[src/rtl/mw_eeprom_ctrl.sv]
// mw_eeprom_ctrl: single-command sequencer for a 93xx Microwire serial EEPROM (x16).
//
// Drives the serial pins for READ, WRITE, ERASE, EWEN, EWDS, ERAL and WRAL. Program
// operations finish with a ready/busy poll on DO.
//
// Optional build macro MW_TIMEOUT_EN: the ready poll gives up after POLL_MAX samples and
// reports rsp_err. Without it, the poll waits until DO goes high or rst is asserted.
//
// Ports:
//   clk, rst         system clock; asynchronous active-high reset
//   cmd_valid/ready  command handshake; cmd_ready is high only in IDLE
//   cmd_op           2-bit Microwire opcode (00 selects extended ops via cmd_addr top bits)
//   cmd_addr         word address / extended op select
//   cmd_wdata        write data for WRITE/WRAL
//   rsp_valid        one-cycle completion pulse
//   rsp_rdata        last READ data, held until the next READ completes
//   rsp_err          READ dummy-bit error or poll timeout, valid with rsp_valid
//   busy             ~cmd_ready
//   mw_cs/sk/di      EEPROM chip select, serial clock, serial data in
//   mw_do            EEPROM serial data out / ready status (asynchronous, synchronised here)
module mw_eeprom_ctrl #(
  parameter int unsigned ADDR_W   = 6,
  parameter int unsigned DATA_W   = 16,
  parameter int unsigned SK_DIV   = 4,
  parameter int unsigned POLL_MAX = 4096
) (
  input  logic              clk,
  input  logic              rst,
  input  logic              cmd_valid,
  output logic              cmd_ready,
  input  logic [1:0]        cmd_op,
  input  logic [ADDR_W-1:0] cmd_addr,
  input  logic [DATA_W-1:0] cmd_wdata,
  output logic              rsp_valid,
  output logic [DATA_W-1:0] rsp_rdata,
  output logic              rsp_err,
  output logic              busy,
  output logic              mw_cs,
  output logic              mw_sk,
  output logic              mw_di,
  input  logic              mw_do
);

  localparam int unsigned HDR_W   = 3 + ADDR_W;
  localparam int unsigned BIT_MAX = (HDR_W > DATA_W) ? HDR_W : DATA_W;
  localparam int unsigned CNT_W   = (BIT_MAX > 1) ? $clog2(BIT_MAX) : 1;
  localparam int unsigned DIV_W   = (SK_DIV > 1) ? $clog2(SK_DIV) : 1;
`ifdef MW_TIMEOUT_EN
  localparam int unsigned POLL_W  = (POLL_MAX > 1) ? $clog2(POLL_MAX) : 1;
`endif

  typedef enum logic [2:0] {
    StIdle,
    StHdr,
    StRdata,
    StWdata,
    StPollGap,
    StPoll,
    StFin,
    StGap
  } state_e;

  state_e              state_q, state_d;
  logic [1:0]          op_q, op_d;
  logic [1:0]          ext_q, ext_d;
  logic [HDR_W-1:0]    hdr_q, hdr_d;
  logic [DATA_W-1:0]   wsh_q, wsh_d;
  logic [DATA_W-1:0]   rsh_q, rsh_d;
  logic [DATA_W-1:0]   rdata_q, rdata_d;
  logic                err_q, err_d;
  logic                rsp_valid_q, rsp_valid_d;
  logic                rsp_err_q, rsp_err_d;
  logic                cs_q, cs_d;
  logic                sk_q, sk_d;
  logic                di_q, di_d;
  logic [DIV_W-1:0]    div_q, div_d;
  logic                half_q, half_d;
  logic [CNT_W-1:0]    bit_q, bit_d;
  logic                do_s1_q, do_s1_d;
  logic                do_s2_q, do_s2_d;
`ifdef MW_TIMEOUT_EN
  logic [POLL_W-1:0]   poll_q, poll_d;
`endif

  logic tick, slot_end, sk_rise;
  logic is_read, has_wdata, is_prog;
  logic hdr_last, data_last;

  // One slot = low half then high half of SK, each SK_DIV clocks long.
  assign tick     = (div_q == DIV_W'(SK_DIV - 1));
  assign slot_end = tick & half_q;
  assign sk_rise  = tick & ~half_q;

  assign is_read   = (op_q == 2'b10);
  assign has_wdata = (op_q == 2'b01) || ((op_q == 2'b00) && (ext_q == 2'b01));
  assign is_prog   = (op_q == 2'b01) || (op_q == 2'b11) ||
                     ((op_q == 2'b00) && ((ext_q == 2'b10) || (ext_q == 2'b01)));

  assign hdr_last  = (bit_q == CNT_W'(HDR_W - 1));
  assign data_last = (bit_q == CNT_W'(DATA_W - 1));

  always_comb begin
    state_d     = state_q;
    op_d        = op_q;
    ext_d       = ext_q;
    hdr_d       = hdr_q;
    wsh_d       = wsh_q;
    rsh_d       = rsh_q;
    rdata_d     = rdata_q;
    err_d       = err_q;
    rsp_valid_d = 1'b0;
    rsp_err_d   = 1'b0;
    cs_d        = cs_q;
    sk_d        = sk_q;
    di_d        = di_q;
    bit_d       = bit_q;
    do_s1_d     = mw_do;
    do_s2_d     = do_s1_q;
`ifdef MW_TIMEOUT_EN
    poll_d      = poll_q;
`endif
    // Slot timer free-runs; states that need it parked override below.
    if (tick) begin
      div_d  = '0;
      half_d = ~half_q;
    end else begin
      div_d  = div_q + DIV_W'(1);
      half_d = half_q;
    end

    unique case (state_q)
      StIdle: begin
        div_d  = '0;
        half_d = 1'b0;
        if (cmd_valid) begin
          op_d    = cmd_op;
          ext_d   = cmd_addr[ADDR_W-1 -: 2];
          hdr_d   = {1'b1, cmd_op, cmd_addr};
          wsh_d   = cmd_wdata;
          err_d   = 1'b0;
          bit_d   = '0;
          state_d = StHdr;
        end
      end

      StHdr: begin
        if (!cs_q) begin
          // First cycle after accept: raise CS and present the start bit.
          cs_d   = 1'b1;
          sk_d   = 1'b0;
          di_d   = hdr_q[HDR_W-1];
          div_d  = '0;
          half_d = 1'b0;
        end else begin
          if (sk_rise) sk_d = 1'b1;
          if (slot_end) begin
            sk_d  = 1'b0;
            hdr_d = hdr_q << 1;
            if (hdr_last) begin
              bit_d = '0;
              if (is_read) begin
                // DO must show the dummy 0 after the last address bit.
                if (do_s2_q) err_d = 1'b1;
                di_d    = 1'b0;
                state_d = StRdata;
              end else if (has_wdata) begin
                di_d    = wsh_q[DATA_W-1];
                state_d = StWdata;
              end else if (is_prog) begin
                cs_d    = 1'b0;
                di_d    = 1'b0;
                state_d = StPollGap;
              end else begin
                cs_d    = 1'b0;
                di_d    = 1'b0;
                state_d = StFin;
              end
            end else begin
              bit_d = bit_q + CNT_W'(1);
              di_d  = hdr_q[HDR_W-2];
            end
          end
        end
      end

      StRdata: begin
        if (sk_rise) sk_d = 1'b1;
        if (slot_end) begin
          sk_d  = 1'b0;
          rsh_d = {rsh_q[DATA_W-2:0], do_s2_q};
          if (data_last) begin
            bit_d   = '0;
            cs_d    = 1'b0;
            di_d    = 1'b0;
            state_d = StFin;
          end else begin
            bit_d = bit_q + CNT_W'(1);
          end
        end
      end

      StWdata: begin
        if (sk_rise) sk_d = 1'b1;
        if (slot_end) begin
          sk_d  = 1'b0;
          wsh_d = wsh_q << 1;
          if (data_last) begin
            bit_d   = '0;
            cs_d    = 1'b0;
            di_d    = 1'b0;
            state_d = StPollGap;
          end else begin
            bit_d = bit_q + CNT_W'(1);
            di_d  = wsh_q[DATA_W-2];
          end
        end
      end

      // CS low for one slot time (tCS) starts the internal program cycle.
      StPollGap: begin
        if (slot_end) begin
          cs_d    = 1'b1;
          sk_d    = 1'b0;
          di_d    = 1'b0;
`ifdef MW_TIMEOUT_EN
          poll_d  = '0;
`endif
          state_d = StPoll;
        end
      end

      // DO reads 0 while busy, 1 when ready; SK stays low.
      StPoll: begin
        if (slot_end) begin
          if (do_s2_q) begin
            cs_d    = 1'b0;
            state_d = StFin;
          end
`ifdef MW_TIMEOUT_EN
          else if (poll_q == POLL_W'(POLL_MAX - 1)) begin
            err_d   = 1'b1;
            cs_d    = 1'b0;
            state_d = StFin;
          end else begin
            poll_d = poll_q + POLL_W'(1);
          end
`endif
        end
      end

      StFin: begin
        rsp_valid_d = 1'b1;
        rsp_err_d   = err_q;
        if (is_read) rdata_d = rsh_q;
        div_d   = '0;
        half_d  = 1'b0;
        state_d = StGap;
      end

      StGap: begin
        if (slot_end) state_d = StIdle;
      end

      default: begin
        cs_d    = 1'b0;
        sk_d    = 1'b0;
        di_d    = 1'b0;
        state_d = StIdle;
      end
    endcase
  end

  always_ff @(posedge clk or posedge rst) begin
    if (rst) begin
      state_q     <= StIdle;
      op_q        <= '0;
      ext_q       <= '0;
      hdr_q       <= '0;
      wsh_q       <= '0;
      rsh_q       <= '0;
      rdata_q     <= '0;
      err_q       <= 1'b0;
      rsp_valid_q <= 1'b0;
      rsp_err_q   <= 1'b0;
      cs_q        <= 1'b0;
      sk_q        <= 1'b0;
      di_q        <= 1'b0;
      div_q       <= '0;
      half_q      <= 1'b0;
      bit_q       <= '0;
      do_s1_q     <= 1'b0;
      do_s2_q     <= 1'b0;
`ifdef MW_TIMEOUT_EN
      poll_q      <= '0;
`endif
    end else begin
      state_q     <= state_d;
      op_q        <= op_d;
      ext_q       <= ext_d;
      hdr_q       <= hdr_d;
      wsh_q       <= wsh_d;
      rsh_q       <= rsh_d;
      rdata_q     <= rdata_d;
      err_q       <= err_d;
      rsp_valid_q <= rsp_valid_d;
      rsp_err_q   <= rsp_err_d;
      cs_q        <= cs_d;
      sk_q        <= sk_d;
      di_q        <= di_d;
      div_q       <= div_d;
      half_q      <= half_d;
      bit_q       <= bit_d;
      do_s1_q     <= do_s1_d;
      do_s2_q     <= do_s2_d;
`ifdef MW_TIMEOUT_EN
      poll_q      <= poll_d;
`endif
    end
  end

  assign cmd_ready = (state_q == StIdle);
  assign busy      = ~cmd_ready;
  assign rsp_valid = rsp_valid_q;
  assign rsp_err   = rsp_err_q;
  assign rsp_rdata = rdata_q;
  assign mw_cs     = cs_q;
  assign mw_sk     = sk_q;
  assign mw_di     = di_q;

endmodule

[config.mk]
export PLATFORM = asap7
export DESIGN_NAME = mw_eeprom_ctrl
export DESIGN_NICKNAME = d
export VERILOG_FILES = /design/src/rtl/mw_eeprom_ctrl.sv
export SDC_FILE = /design/constraint.sdc
export NUM_CORES = 1
export LEC_CHECK = 0
export BUFFER_PORTS_ARGS = -buffer_cell BUFx2_ASAP7_75t_R
export CORE_UTILIZATION = 30
export CORNER = TC
export CTS_BUF_LIST = BUFx16f_ASAP7_75t_R
export CTS_CLUSTER_DIAMETER = 30
export DETAILED_ROUTE_END_ITERATION = 6
export GPL_TIMING_DRIVEN = 0
export MAX_ROUTING_LAYER = M5
export PLACE_DENSITY = 0.59
export SETUP_SLACK_MARGIN = 40.0
export SLEW_MARGIN = 5
export SYNTH_ARGS = -nofsm -noshare
export SYNTH_HDL_FRONTEND = slang
export SYNTH_SLANG_ARGS = --single-unit
[constraint.sdc]
# times in ps, capacitances in fF
create_clock -name clk -period 300 [get_ports clk]
set_input_delay 60 -clock clk [delete_from_list [all_inputs] [get_ports clk]]
set_output_delay 60 -clock clk [all_outputs]
set_load 1 [all_outputs]
==> metrics.txt, run 1 <==
DIE WIDTH 16.1 µm; Ys Warns 1; Netlist cell types 34; M2 wire length 470 µm; GRT Util Overall 7.33%; clk slew on worst S/H paths 11 ps; worst slew pin tran 127 ps; total gr overflow 0; cells along the critical path BUFx6f -> OR4x1 -> OR5x1 -> AOI221x1 -> NAND2x1 -> AOI211x1; Die ar. 260 µm²; Max Slew Vio Count 0; DP HPWL 829 µm; fmax 3.65 GHz; Crit path largest cell delay 58 ps; area grow syn2layout 30.5%; Power per Cell Area 21200 nW/µm²; Vias 4114; fin crit share 91.3%; Final Setup Violations 0; Reg2Reg Depth 6; global-route wire length before repair 1.90 mm; Post-Syn Area per Cell 0.147 µm²; Worst-Skew Late Latency 48 ps; #FFs+latches synth 79; final hold violation count 0; vias in the first global route 3959; total inserted antenna cells 0; Worst Path Arrival 302 ps; Max Cap Viol 0; commonest cells after routing, fill and taps aside DFFASRHQNx1, TIEHIx1, BUFx2, AO21x1, INVx1; sequential-to-total area share from yosys stat 50.1%; synthesized area 59.8 µm²; Synth Flop Type DFFASRHQNx1; Design Power 1.66 mW; Clock Sinks 79; hold crit path type in -> reg; final core utilization 40.3%; iteration-0 DRC count of the detailed router 89; chip height 16.1 µm; fin nets 607; RSZ-0062 raised after global routing true; share of layout cells above drive strength 1 35.6%; Row Count 51; Setup CP Type reg -> reg; CTS tree done; worst hold stages 1; outcome completed; wire per inst 1.72 µm; worst setup margin 26.0 ps; DR WL M4 74 µm; CP max stage cell DFFASRHQNx1; Port Buffers 50; Core Area 193 µm²; total leakage power 60.4 nW; Setup Skew 3.67 ps; ANT nets after route 0; Reg-to-Reg Start mw_cs; hold_buf cts 0; cts bufs inserted 9; M3 WL post-DR 597 µm; post-route minimum period 274 ps; critical path required time 328 ps; startpoint types flop; largest net degree at the start of global routing 44; DP Worst Slack 6.66 ps; Worst Setup End Kind flop; DR DRC count 0; filler instances 966; setup TNS 0 ps; Root Buffer Master BUFx16f; Mapped Cells 406; FF-to-FF setup slack 26 ps; GPL Wtd Cong 0.584; Total Wirelength 1.18 mm; Starting Density 30.9%; maximum fanout along the worst path 5; CP top delay family simple AND/OR/NAND/NOR gates; Vias/cell 6.00; clk buf depth 2; Max-Slew Margin vs Limit 60.3%; router iterations before antenna repair 3; Crit path buffers/inverters 1; hold_sp mw_do; Hold EP do_s1_q; # IOs 51; WHS 15.1 ps; asr flop ratio synth 100%; VDD IR max 6100 µV; Crit Reg-Reg Endpoint state_q[0]; H-tree depth 3
## through the flow
| step | std cells | cell area (µm²) |
|---|---|---|
| 2_1_floorplan | 484 | 63.4 |
| 3_3_place_gp | 636 | 70.0 |
| 5_1_grt | 686 | 78.0 |
| 3_5_place_dp | 637 | 70.5 |
| 4_1_cts | 670 | 75.9 |
| 6_report | 686 | 78.0 |
## area by class of cell
type	count	area (µm²)	area share [%]
Buffer	23	2.77	3.55
Clock buffer	9	2.89	3.70
Clock inverter	7	0.408	0.523
Inverter	41	1.87	2.39
Multi-Input combinational cell	262	26.5	34.0
Sequential cell	79	29.9	38.4
Tap cell	102	2.97	3.81
Tie cell	79	3.46	4.43
Timing Repair Buffer	84	7.16	9.18
## timing repair
item / CTS / global route
endpoints found under the hold margin: 0 / 0
gates resized for setup: 23 / 21
gates cloned: 0 / 3
setup endpoints to repair: 59 / 56
setup buffers: 17 / 13
pin swaps: 8 / 7
## cell usage after synthesis (9+ instances only)
master,n,share of area (%)
AOI21x1,27,5.3
NAND2x1,32,4.7
OA21x2,28,4.8
BUFx2,15,1.8
OA211x2,11,2.1
AO21x1,42,6.1
AND3x1,9,1.3
INVx1,40,2.9
DFFASRHQNx1,79,50
AND2x2,24,3.5
NOR2x1,39,5.7
## cell families after synthesis
kind of cell    synth area share (%)
buf+inv                         6.22
other cells                   0.0732
xor+xnor                       0.537
simple gates                    20.3
compound gates                  22.8
flops                           50.1
## registers in the layout, indices dropped and copies added, names as in the netlist
signal     cells
bit_q          4
wsh_q         16
ext_q          2
rsp_valid      1
mw_di          1
rsp_rdata     16
op_q           2
rsp_err        1
do_s1_q        1
div_q          2
do_s2_q        1
half_q         1
hdr_q          9
mw_cs          1
mw_sk          1
rsh_q         16
err_q          1
state_q        3
## routing by layer
| layer | vias up | global-route usage, % | share of wire (%) |
|---|---|---|---|
| M4 | 31 | 1.95 | 6.3 |
| M7 | - | - | 0 |
| M3 | 141 | 11.3 | 51 |
| M2 | 2326 | 12.4 | 40 |
| M5 | 0 | 1.87 | 3.0 |
| M6 | 0 | - | 0 |
| M1 | 1616 | - | - |
## power breakdown
part | internal (mW) | switching (mW)
clock | 0.211 | 0.129
sequential | 0.455 | 0.0865
combinational | 0.392 | 0.381
total | 1.06 | 0.596
## worst max-delay path by stage
| stage | startpoint | to | cells past startpoint |
|---|---|---|---|
| 6_report | mw_cs | state_q[0] | 6 |
| 5_1_grt | state_q[0] | hdr_q[2] | 7 |
| 4_1_cts | state_q[0] | state_q[0] | 7 |
| 3_5_place_dp | div_q[0] | state_q[0] | 5 |
| 3_3_place_gp | div_q[0] | state_q[0] | 5 |
| 2_1_floorplan | div_q[0] | state_q[1] | 5 |
## worst register-to-register path: stages (launching register included)
cell and delay [ps]:
DFFASRHQNx1 58, BUFx6f 22, OR4x1 43, OR5x1 51, AOI221x1 34, NAND2x1 25, AOI211x1 20
No activity file was read; power rests on OpenSTA's default activity.
==> inputs of run 2 (changes only) <==
--- a/config.mk
+++ b/config.mk
@@ -8,11 +8,10 @@
 export BUFFER_PORTS_ARGS = -buffer_cell BUFx2_ASAP7_75t_R
 export CORE_UTILIZATION = 30
 export CORNER = TC
-export CTS_BUF_LIST = BUFx16f_ASAP7_75t_R
+export CTS_BUF_LIST = BUFx2_ASAP7_75t_R BUFx4_ASAP7_75t_R BUFx8_ASAP7_75t_R
 export CTS_CLUSTER_DIAMETER = 30
 export DETAILED_ROUTE_END_ITERATION = 6
 export GPL_TIMING_DRIVEN = 0
-export MAX_ROUTING_LAYER = M5
 export PLACE_DENSITY = 0.59
 export SETUP_SLACK_MARGIN = 40.0
 export SLEW_MARGIN = 5
==> constraint.sdc (replaced) <==
# times in ps, capacitances in fF
create_clock -name clk -period 270 [get_ports clk]
set_input_delay 54 -clock clk [delete_from_list [all_inputs] [get_ports clk]]
set_output_delay 54 -clock clk [all_outputs]
set_load 1 [all_outputs]
==> run 2 against run 1 <==
Against the previous run: the flow now finishes with violations (setup timing); design area rose by 5.5%; largest cell class unchanged; sequential power rose by 11%; largest power group unchanged; via count rose by 3.0%.
==> metrics.txt, run 2 (same netlist as run 1, synthesis figures left out) <==
fin nets 635 (+4.6%); total leakage power 68.8 nW (+14%); DP HPWL 822 µm (-0.84%); maximum fanout along the worst path 7 (+2); final core utilization 42.6% (+2.2 points); ANT nets after route 0 (unchanged); post-route minimum period 280 ps (+5.69 ps); combinational share of power 56.3% (+9.6 points); Max Cap Viol 0 (unchanged); Root Buffer Master BUFx4; Crit path largest cell delay 64 ps (+5 ps); clock share of power 11.0% (-9.5 points); hold crit path type in -> reg; setup TNS -121 ps (-121 ps); Vias/cell 5.94 (-1.0%); Row Count 51 (unchanged); DR DRC count 0 (unchanged); largest net degree at the start of global routing 45 (+2.3%); Power per Cell Area 22400 nW/µm² (+5.8%); Final Setup Violations 30 (+30); fin crit share 104% (+12 points); Worst-Skew Late Latency 64 ps (+17 ps); Total Wirelength 1.22 mm (+3.8%); wire per inst 1.71 µm (-0.25%); Die ar. 260 µm² (unchanged); Port Buffers 50 (unchanged); Worst Path Arrival 328 ps (+26 ps); switching fraction of total power 37.3% (+1.3 points); startpoint types flop; Vias 4239 (+3.0%); failing checks setup timing; Setup CP Type reg -> reg; area grow syn2layout 37.6%; global-route wire length before repair 2.00 mm (+5.3%); router iterations before antenna repair 3 (unchanged); CP max stage cell DFFASRHQNx1; total inserted antenna cells 0 (unchanged); Core Area 193 µm² (unchanged); Design Power 1.85 mW (+12%); share of layout cells above drive strength 1 42.3% (+6.7 points); critical path required time 318 ps (-10 ps); iteration-0 DRC count of the detailed router 83 (-6.7%); Worst Setup End Kind flop; DIE WIDTH 16.1 µm (unchanged); WHS 5.85 ps (-9.27 ps); Worst path most repeated cell BUFx6f; worst slew pin tran 126 ps (-1.01 ps); Setup Skew 3.89 ps (+0.221 ps); worst setup margin -9.67 ps (-35.7 ps); Clock Sinks 79 (unchanged); cell internal pwr 1.16 mW (+9.3%); cells along the critical path BUFx6f -> BUFx6f -> INVx3 -> BUFx6f -> AND3x4 -> AOI221x1 -> OA211x2 -> AOI211x1; cts bufs inserted 9 (unchanged); fmax 3.58 GHz (-2.0%); outcome complete, but fails checks; Sw Pwr 0.689 mW (+16%); Max Slew Vio Count 0 (unchanged); RSZ-0062 raised after global routing true; GRT Util Overall 5.98% (-1.4 points); VDD IR max 5340 µV (-12%); GPL Wtd Cong 0.552 (-5.5%); # IOs 51 (unchanged); Starting Density 30.9% (unchanged); clk slew on worst S/H paths 23 ps (+12 ps); chip height 16.1 µm (unchanged); final hold violation count 0 (unchanged); clk buf depth 2 (unchanged); H-tree depth 3 (unchanged); total gr overflow 0 (unchanged); vias in the first global route 4038 (+2.0%); commonest cells after routing, fill and taps aside DFFASRHQNx1, TIEHIx1, BUFx2, AO21x1, BUFx3; CTS tree done; Seq pwr share 32.7% (about the same); Max-Slew Margin vs Limit 60.6% (+0.32 points); DP Worst Slack -21.3 ps (-28.0 ps)
==> run 2: cell types whose count changed in the layout (fill, tap and decap cells not counted), moves of 6 or more <==
cell / delta
BUFx12f: +7
BUFx16f: -9
BUFx4: +9
BUFx6f: +20
NAND2x1: -6
NAND2x2: +6
NOR2x1: -15
NOR2x2: +15
==> run 2: repair_timing <==
action,CTS,global route
pin swaps,27,18
endpoints found under the hold margin,1,1
endpoints found under the setup margin,72,78
setup buffers,43,8
resized for setup,75,19
hold buffers,1,1
cloned,8,0
==> run 2: critical path, delay by kind of cell, from the launching register on <==
family / cells / cell delay, ps
simple gates: 1 / 28
buf+inv: 4 / 67
flops: 1 / 64
compound gates: 3 / 104
==> run 2: area by class of cell <==
type	count	area [µm²]
fillers	940	111
flip-flops and latches	79	29.9
multi-input cells	262	27.6
repair buffers	112	11.4
tie cells	79	3.46
plain buffers	23	3.32
well taps	102	2.97
inverters	41	2.00
clock buffers	13	1.31
clock inverters	3	0.219
==> run 2: final timing paths <==
path / cells past startpoint / to / startpoint / slack [ps]
worst max-delay path: 8 / state_q[0] / state_q[0] / -10
worst min-delay path: 2 / do_s1_q / mw_do / 6
worst max register to register: 8 / state_q[0] / state_q[0] / -10
worst min register to register: 1 / do_s2_q / do_s1_q / 47
max in group asynchronous: 3 / rsp_rdata[7] / rst / 169
min in group asynchronous: 2 / wsh_q[12] / rst / 9
==> run 2: through the flow <==
step | area, µm² | std cells
after floorplan | 64.2 | 484
after global placement | 70.8 | 636
after detailed placement | 71.3 | 637
after CTS | 80.7 | 705
after global routing | 82.3 | 714
final | 82.3 | 714
==> run 2: power groups by stage <==
stage               clock [mW]  sequential (mW)  combinational (mW)
floorplan                    0            0.603               0.648
global placement             0            0.613               0.761
detailed placement           0            0.614               0.773
CTS                      0.210            0.601                1.00
global route             0.220            0.613                1.09
finish                   0.203            0.604                1.04
==> run 2: routing by layer <==
metal	up-vias	track usage [%]	wire length, µm
M1	1673	-	-
M2	2385	12.9	478
M3	151	12.2	631
M4	30	2.20	79
M5	0	1.87	32
M6	0	0	0
M7	-	0	0
==> inputs of run 3 (changes only) <==
--- a/config.mk
+++ b/config.mk
@@ -6,13 +6,13 @@
 export NUM_CORES = 1
 export LEC_CHECK = 0
 export BUFFER_PORTS_ARGS = -buffer_cell BUFx2_ASAP7_75t_R
-export CORE_UTILIZATION = 30
+export CORE_UTILIZATION = 61
 export CORNER = TC
 export CTS_BUF_LIST = BUFx2_ASAP7_75t_R BUFx4_ASAP7_75t_R BUFx8_ASAP7_75t_R
 export CTS_CLUSTER_DIAMETER = 30
 export DETAILED_ROUTE_END_ITERATION = 6
 export GPL_TIMING_DRIVEN = 0
-export PLACE_DENSITY = 0.59
+export PLACE_DENSITY = 0.95
 export SETUP_SLACK_MARGIN = 40.0
 export SLEW_MARGIN = 5
 export SYNTH_ARGS = -nofsm -noshare
==> run 3 against run 2 <==
Against the previous run: the flow still finishes with violations (setup timing); critical path depth unchanged; worst setup slack got worse by 22 ps; clock skew rose by 5.4 ps; total power increased by 7.7%; clock-buffer cell count fell by 4; worst hold slack better by 1.4 ps; largest power group unchanged.
==> metrics.txt, run 3 (same netlist as run 1, synthesis figures left out) <==
post-route minimum period 302 ps (+22.2 ps); iteration-0 DRC count of the detailed router 141 (+70%); total inserted antenna cells 0 (unchanged); total gr overflow 0 (unchanged); DP Worst Slack -19.4 ps (+1.90 ps); Sw Pwr 0.802 mW (+16%); hold_sp mw_do; area grow syn2layout 42.3%; Max-Slew Margin vs Limit 62.5% (+1.9 points); wire per inst 2.25 µm (+31%); Setup Skew 9.30 ps (+5.40 ps); Power per Cell Area 23400 nW/µm² (+4.1%); Reg-to-Reg Start state_q[0]; worst setup margin -31.9 ps (-22.2 ps); fin nets 666 (+4.9%); DIE WIDTH 11.9 µm (-26%); largest net degree at the start of global routing 43 (-4.4%); # IOs 51 (unchanged); GPL Wtd Cong 0.537 (-2.8%); chip height 11.9 µm (-26%); critical path required time 320 ps (about the same); filler instances 288 (-69%); worst slew pin tran 120 ps (-6.03 ps); GRT Util Overall 12.1% (+6.2 points); cts bufs inserted 9 (unchanged); Vias 5076 (+20%); cell internal pwr 1.19 mW (+2.5%); final hold violation count 0 (unchanged); startpoint types flop; Crit path buffers/inverters 3 (-1); Design Power 1.99 mW (+7.7%); VDD IR max 9960 µV (+87%); placed cell count 607 (-4.7%); hold crit path type in -> reg; combinational share of power 58.5% (+2.2 points); Seq pwr share 30.7% (-2.0 points); Final Setup Violations 58 (+93%); Total Wirelength 1.61 mm (+32%); Row Count 36 (-29%); FF-to-FF setup slack -32 ps (-22 ps); H-tree depth 3 (unchanged); Max Cap Viol 0 (unchanged); switching fraction of total power 40.4% (+3.0 points); CP max stage cell DFFASRHQNx1; Starting Density 62.6% (+32 points); Final Non-Filler Cells 715 (+0.14%); Max Slew Vio Count 0 (unchanged); Vias/cell 7.10 (+20%); Setup CP Type reg -> reg; outcome complete, but fails checks; total leakage power 73.4 nW (+6.7%); Crit path largest cell delay 69 ps (+6 ps); clock share of power 10.7% (-0.3 points); vias in the first global route 4466 (+11%); Clock Sinks 79 (unchanged); Worst Path Arrival 352 ps (+23 ps); cells along the critical path BUFx6f -> AND3x1 -> BUFx6f -> BUFx12f -> AND2x4 -> AOI211x1 -> OA211x2 -> AOI21x1; clk slew on worst S/H paths 52 ps (+29 ps); DR DRC count 0 (unchanged); DP HPWL 776 µm (-5.6%); CP top delay family compound AO/OA/AOI/OAI gates; RSZ-0062 raised after global routing true; Crit Reg-Reg Endpoint hdr_q[6]; commonest cells after routing, fill and taps aside DFFASRHQNx1, TIEHIx1, BUFx3, BUFx2, AO21x1; Die ar. 142 µm² (-45%); router iterations before antenna repair 4 (+1); clk buf depth 2 (unchanged); fin crit share 112% (+8.2 points); Reg2Reg Depth 8 (unchanged); fmax 3.31 GHz (-7.4%); worst hold stages 3 (+1); Root Buffer Master BUFx2; failing checks setup timing; Worst path most repeated cell BUFx6f; Hold EP do_s1_q; Port Buffers 50 (unchanged); Core Area 95.5 µm² (-51%); Worst-Skew Late Latency 73 ps (+9 ps); global-route wire length before repair 2.18 mm (+8.9%); maximum fanout along the worst path 8 (+1); ANT nets after route 0 (unchanged); share of layout cells above drive strength 1 45.3% (+2.9 points); Worst Setup End Kind flop; CTS tree done
run 3: changes by cell type in the layout (fill, tap and decap cells not counted), moves of 2 or more:
cell	delta
NOR2x1	+8
BUFx3	+36
NAND2x2	+8
INVx6	+2
INVx3	-2
CKINVDCx6p67	+3
INVx5	+2
NAND2x1	-8
BUFx4	-9
BUFx6f	+3
NOR2x2	-8
run 3: worst max path at each step:
| stage | startpoint | to | depth (start not counted) |
|---|---|---|---|
| after floorplan | div_q[0] | state_q[1] | 5 |
| after global placement | div_q[0] | state_q[0] | 5 |
| after detailed placement | div_q[0] | state_q[0] | 5 |
| after CTS | state_q[0] | hdr_q[6] | 8 |
| after global routing | state_q[0] | hdr_q[6] | 8 |
| final | state_q[0] | hdr_q[6] | 8 |
run 3: layer usage:
| layer | track usage, % | wire [µm] | part of all wire (%) |
|---|---|---|---|
| M7 | 0 | 0 | 0 |
| M6 | 0 | 0 | 0 |
| M5 | 4.40 | 88 | 5.5 |
| M4 | 3.76 | 213 | 13 |
| M3 | 25.5 | 860 | 53 |
| M2 | 26.0 | 447 | 28 |
run 3: through the flow:
step           util (%)  setup TNS (ps)  area [µm²]  hold WS, ps
6_report           89.1            -827        85.1         7.26
3_5_place_dp       73.7            -130        70.4         48.0
3_3_place_gp       73.2           -73.7        70.0         46.7
5_1_grt            89.1           -1204        85.1        0.684
2_1_floorplan         -           -2.39        64.2         43.6
4_1_cts            84.0            -235        80.2         6.51
run 3: power by group through the flow:
stage	registers (mW)	clock network, mW	logic [mW]
2_1_floorplan	0.603	0	0.648
3_3_place_gp	0.612	0	0.750
3_5_place_dp	0.615	0	0.768
4_1_cts	0.597	0.210	0.967
5_1_grt	0.618	0.223	1.20
6_report	0.611	0.213	1.16
run 3: worst reg2reg max path: stages, from the launching register on:
cell and delay (ps):
DFFASRHQNx1 69, BUFx6f 22, AND3x1 28, BUFx6f 22, BUFx12f 18, AND2x4 21
AOI211x1 24, OA211x2 62, AOI21x1 16
run 3: cell type report:
cell class | instances | area [µm²] | area share [%]
tie cells | 79 | 3.46 | 4.06
flip-flops and latches | 79 | 29.9 | 35.2
well taps | 72 | 2.10 | 2.47
multi-input cells | 262 | 27.6 | 32.5
inverters | 41 | 2.04 | 2.40
plain buffers | 23 | 3.34 | 3.92
repair buffers | 143 | 14.4 | 16.9
clock inverters | 7 | 1.53 | 1.80
clock buffers | 9 | 0.656 | 0.771
run 3: repair_timing:
action | in CTS | in global routing
setup endpoints to repair | 74 | 96
pin swaps | 26 | 22
cloned | 10 | 0
hold buffers | 9 | 0
endpoints found under the hold margin | 23 | 0
gates resized for setup | 62 | 51
setup buffers | 40 | 33
